File: src/rtl/blocking_port_arbiter.sv
// blocking_port_arbiter: round-robin share of one blocking notify/sync output port among N requesters.
module blocking_port_arbiter #(
  parameter int N  = 2,
  parameter int W  = 32,
  parameter int CW = 16
) (
  input  logic                               clk,
  input  logic                               rst,
  input  logic [N-1:0]                       req_notify,
  input  logic [N*W-1:0]                     req_data,
  output logic [N-1:0]                       req_sync,
  output logic [W-1:0]                       out_data,
  output logic                               out_notify,
  input  logic                               out_sync,
  output logic [((N > 1) ? $clog2(N) : 1)-1:0] grant_id,
  output logic                               busy,
  output logic [CW-1:0]                      xfer_count
);
  localparam int GW = (N > 1) ? $clog2(N) : 1;
  typedef enum logic [1:0] {IDLE, SEND, ACK} state_t;
  state_t         r_state, w_next;
  logic [GW-1:0]  r_rr_ptr, r_grant, w_pick, w_grant_inc;
  logic           w_found, r_notify;
  logic [W-1:0]   r_data;
  logic [N-1:0]   r_sync;
  logic [CW-1:0]  r_count;
  // Scan downward so the request closest above rr_ptr is the last (winning) assignment.
  always_comb begin
    w_found = 1'b0;
    w_pick  = '0;
    for (int k = N - 1; k >= 0; k--) begin
      if (req_notify[(int'(r_rr_ptr) + k) % N]) begin
        w_found = 1'b1;
        w_pick  = GW'((int'(r_rr_ptr) + k) % N);
      end
    end
  end
  assign w_grant_inc = (r_grant == GW'(N - 1)) ? '0 : r_grant + GW'(1);
  always_comb begin
    w_next = r_state;
    w_next = (r_state == IDLE && w_found)  ? SEND :
             (r_state == SEND && out_sync) ? ACK  :
             (r_state == ACK)              ? IDLE : r_state;
  end
  always_ff @(posedge clk or posedge rst) begin
    if (rst) r_state <= IDLE;
    else     r_state <= w_next;
  end
  always_ff @(posedge clk or posedge rst) begin
    if (rst) begin
      r_rr_ptr <= '0;
      r_grant  <= '0;
      r_data   <= '0;
      r_notify <= 1'b0;
      r_sync   <= '0;
      r_count  <= '0;
    end else begin
      r_sync <= '0;
      if (r_state == IDLE && w_found) begin
        r_grant  <= w_pick;
        r_data   <= req_data[int'(w_pick)*W +: W];
        r_notify <= 1'b1;
      end
      if (r_state == SEND && out_sync) begin
        r_notify <= 1'b0;
        r_sync   <= N'(1) << r_grant;
        r_count  <= r_count + CW'(1);
        r_rr_ptr <= w_grant_inc;
      end
    end
  end
  assign req_sync   = r_sync;
  assign out_data   = r_data;
  assign out_notify = r_notify;
  assign grant_id   = r_grant;
  assign busy       = (r_state != IDLE);
  assign xfer_count = r_count;
endmodule

File: config.mk
export PLATFORM = ihp-sg13g2
export DESIGN_NAME = blocking_port_arbiter
export DESIGN_NICKNAME = d
export VERILOG_FILES = /design/src/rtl/blocking_port_arbiter.sv
export SDC_FILE = /design/constraint.sdc
export NUM_CORES = 1
export LEC_CHECK = 0
export ABC_AREA = 1
export BUFFER_PORTS_ARGS = -buffer_cell sg13g2_buf_2
export CORE_ASPECT_RATIO = 2
export CORE_MARGIN = 20
export CORE_UTILIZATION = 40
export DETAILED_ROUTE_END_ITERATION = 10
export GPL_TIMING_DRIVEN = 0
export PLACE_DENSITY = 0.69
export SLEW_MARGIN = 20
export SYNTH_ARGS = -nofsm -noshare
export SYNTH_HDL_FRONTEND = slang
export SYNTH_SLANG_ARGS = --single-unit
File: constraint.sdc
create_clock -name clk -period 1.5 [get_ports clk]
set_input_delay 0.3 -clock clk [delete_from_list [all_inputs] [get_ports clk]]
set_output_delay 0.3 -clock clk [all_outputs]
set_load 0.01 [all_outputs]
==> metrics.md <==
| Metric | Value |
|---|---|
| Critical Path Source Type | flop |
| Syn_nets | 341 |
| Largest cells by area after synthesis | dfrbpq_1, a21oi_1, a22oi_1 |
| Syn_area_per_cell | ~17 um2 |
| Worst setup path endpoint | out_data[18] |
| Max-capacitance violation count | 0 |
| Largest net degree at the start of global routing | 9 |
| I/O pins | 122 |
| DRT antenna net count | 0 |
| Synthesized flop and latch total | 55 |
| Clock Skews | ~0.0047 ns |
| Post-cts resize count | 0 |
| Number of port buffers | about 120 |
| Worst r2r src | r_state[0] |
| Most frequent CP cell | buf_1 |
| Fill cell count | just over 600 |
| Clock Tree Buf Depth | 2 |
| Crit-path max FO | 8 |
| Cell Area, Synth | 4496 um2 |
| Final Hold Fails | 0 |
| Ys flop type | dfrbpq_1 |
| Worst-path cell with the longest stage delay | dfrbpq_1 |
| WL/cell | 27.81 um |
| Die area | 21840 um2 |
| CP Depth | 8 |
| Antenna cell count | 0 |
| First-pass GRT wire length | approximately 17 mm |
| RePlAce Congestion | between 0.5 and 0.6 |
| Site Rows | 38 |
| Antenna violations before repair | 0 |
| Critical path capture point type | flop |
| Initial core utilization | 0.4207 |
| Die Y | 189.9 um |
| Skew-Pair Late Insertion Delay | ~0.18 ns |
| TritonCTS Buffers | 9 |
| Pins over their fanout limit | 0 |
| CP peak stage delay | roughly 0.21 ns |
| DR vias | 2341 |
| Wirelength, routed | ~12 mm |
| Pre-CTS WS | approximately 0.0033 ns |
| Die span in x | 115.0 um |
| Drt pass-1 iters | 4 |
| Worst slew margin | 0.8983 |
| Post-Synthesis Cells | 272 |
| Peak VDD IR | slightly above 8000 uV |
| PnR worst setup slack | roughly 0.13 ns |
| Yosys warns | 1 |
| Yosys top cell by area | dfrbpq_1 |
| Worst setup path startpoint | r_state[0] |
| Nets | 495 |
| Worst Setup Path Type | reg -> reg |
| Hold-fix buffers, CTS | 0 |
| Design Area, Final | around 6000 um2 |
| Vias in the first global route | 2405 |
| CTS tree | done |
| Area share of the largest cell type after synthesis | 0.5994 |
| Post-DP HPWL | between 9 and 10 mm |
| Well Taps | 0 |
| GRT Resource Usage Total | 0.07620 |
| Seq/Total Area, Yosys | 0.5994 |
| TNS Setup | 0 ns |
| Share of layout cells above drive strength 1 | 0.3318 |
| Leakage Power | roughly 330 nW |
| Clock-pin slew on the worst setup and hold paths | ~0.03 ns |
| Clk sinks | 55 |
| Worst-Margin Slew | 0.2551 ns |
| WP buf/inv | 5 |
| Post-CTS setup buffers | 0 |
| CTS Root Cell | buf_8 |
| Most frequent cells after synthesis | dfrbpq_1, inv_1, nand2_1, a21oi_1, a22oi_1 |
| Power Density | between 400 and 500 nW/um2 |
| Max Slew Vio Count | 0 |
| CP required | approximately 1.6 ns |
| Post-Place Cell Area | 5753 um2 |
| H-tree depth | 3 |
| Core ar. | between 10000 and 15000 um2 |
| Synth-to-layout area growth | 32.81% |
| Setup Viol. Count Final | 0 |
| Cells along the critical path | nor2_1 > o21ai_1 > buf_1 > buf_2 > buf_1 > buf_1 > buf_1 > a22oi_1 |
| Library cells used by synthesis | 21 |
| Hold crit path type | reg -> reg |
| Crit path max-delay family | buffers and inverters |
| Reg2Reg Setup Slack | ~0.13 ns |
| Vias/cell | approximately 5.5 |
| Fmax | roughly 0.73 GHz |
| Min cycle time layout | 1.366 ns |
| Fin util | 0.5587 |
| Worst r2r dst | out_data[18] |
| WP data arrival | roughly 1.4 ns |
| Final period util | 0.9106 |
| Most frequent cell after synthesis | dfrbpq_1 |
| Worst R2R Path Depth | 8 |
| Outcome | finished, final reports clean |
| Drt drc | 0 |
| RSZ-0062 raised after global routing | false |
| Grt total ovfl | 0 |
| 1st-iter DRT viols | about 140 |
registers in the layout (all words and copies together), names as in the netlist:
name	cells
out_data	32
xfer_count	16
r_state	2
req_sync	2
grant_id	1
out_notify	1
r_rr_ptr	1
cell type report:
cell class                      instances  area, um2  area share
Buffer                                 14      103.4     0.01732
Clock buffer                            9      212.3     0.03555
Clock inverter                          1      5.443   0.0009116
Inverter                               53      295.7     0.04953
Multi-Input combinational cell        150       1403      0.2349
Sequential cell                        55       2694      0.4512
Timing Repair Buffer                  143       1257      0.2106
placed cells by master, fill, tap and decap left out, drive strengths merged:
cell,synthesis,routed
nor2b,4,4
nand3,1,1
dfrbpq,55,55
xnor2,8,8
nor3,2,2
a21oi,41,41
a22oi,32,32
nand2,44,44
buf,14,166
nor2,11,11
xor2,1,1
inv,53,54
o21ai,4,4
nand4,2,2
stage by stage:
step                std cells  hold slack (ns)  power (mW)
floorplan                 272           0.2810       1.880
finish                    425           0.2779       2.729
global route              425           0.2800       2.804
detailed placement        415           0.2704       1.961
CTS                       425           0.2831       2.746
global placement          393           0.2671       1.953
worst register-to-register path: cells and delay by family (launching register included):
| kind | cells | stage delay [ns] |
|---|---|---|
| DFF | 1 | 0.21 |
| and+or+nand+nor | 1 | 0.07 |
| AOI/OAI and AO/OA | 2 | 0.16 |
| buffers and inverters | 5 | 0.81 |
report_power, final:
group,internal [mW],switching (mW)
sequential,1.82,0
combinational,0.0586,0.0629
clock,0.443,0.340
total,2.33,0.403
per-layer routing:
layer	global-route usage	wire length (um)
Metal5	0	0
Metal4	0	123
Metal3	0.1147	4985
Metal2	0.1976	6712
worst min-delay path by stage:
stage	from	endpoint	slack, ns	cells past startpoint
global placement	grant_id	req_sync[0]	0.27	1
global route	req_data[53]	out_data[21]	0.28	3
finish	grant_id	req_sync[0]	0.28	1
floorplan	r_state[0]	r_state[1]	0.28	2
detailed placement	grant_id	req_sync[0]	0.27	1
CTS	req_data[40]	out_data[8]	0.28	3
cells by family after synthesis:
| logic type | count (synthesis) | synth area share |
|---|---|---|
| and+or+nand+nor | 64 | 0.1134 |
| DFF | 55 | 0.5994 |
| AOI/OAI and AO/OA | 77 | 0.1693 |
| xor gates and xnor gates | 9 | 0.02906 |
| buffers and inverters | 67 | 0.08881 |
Power figures use the tool's default switching activity.
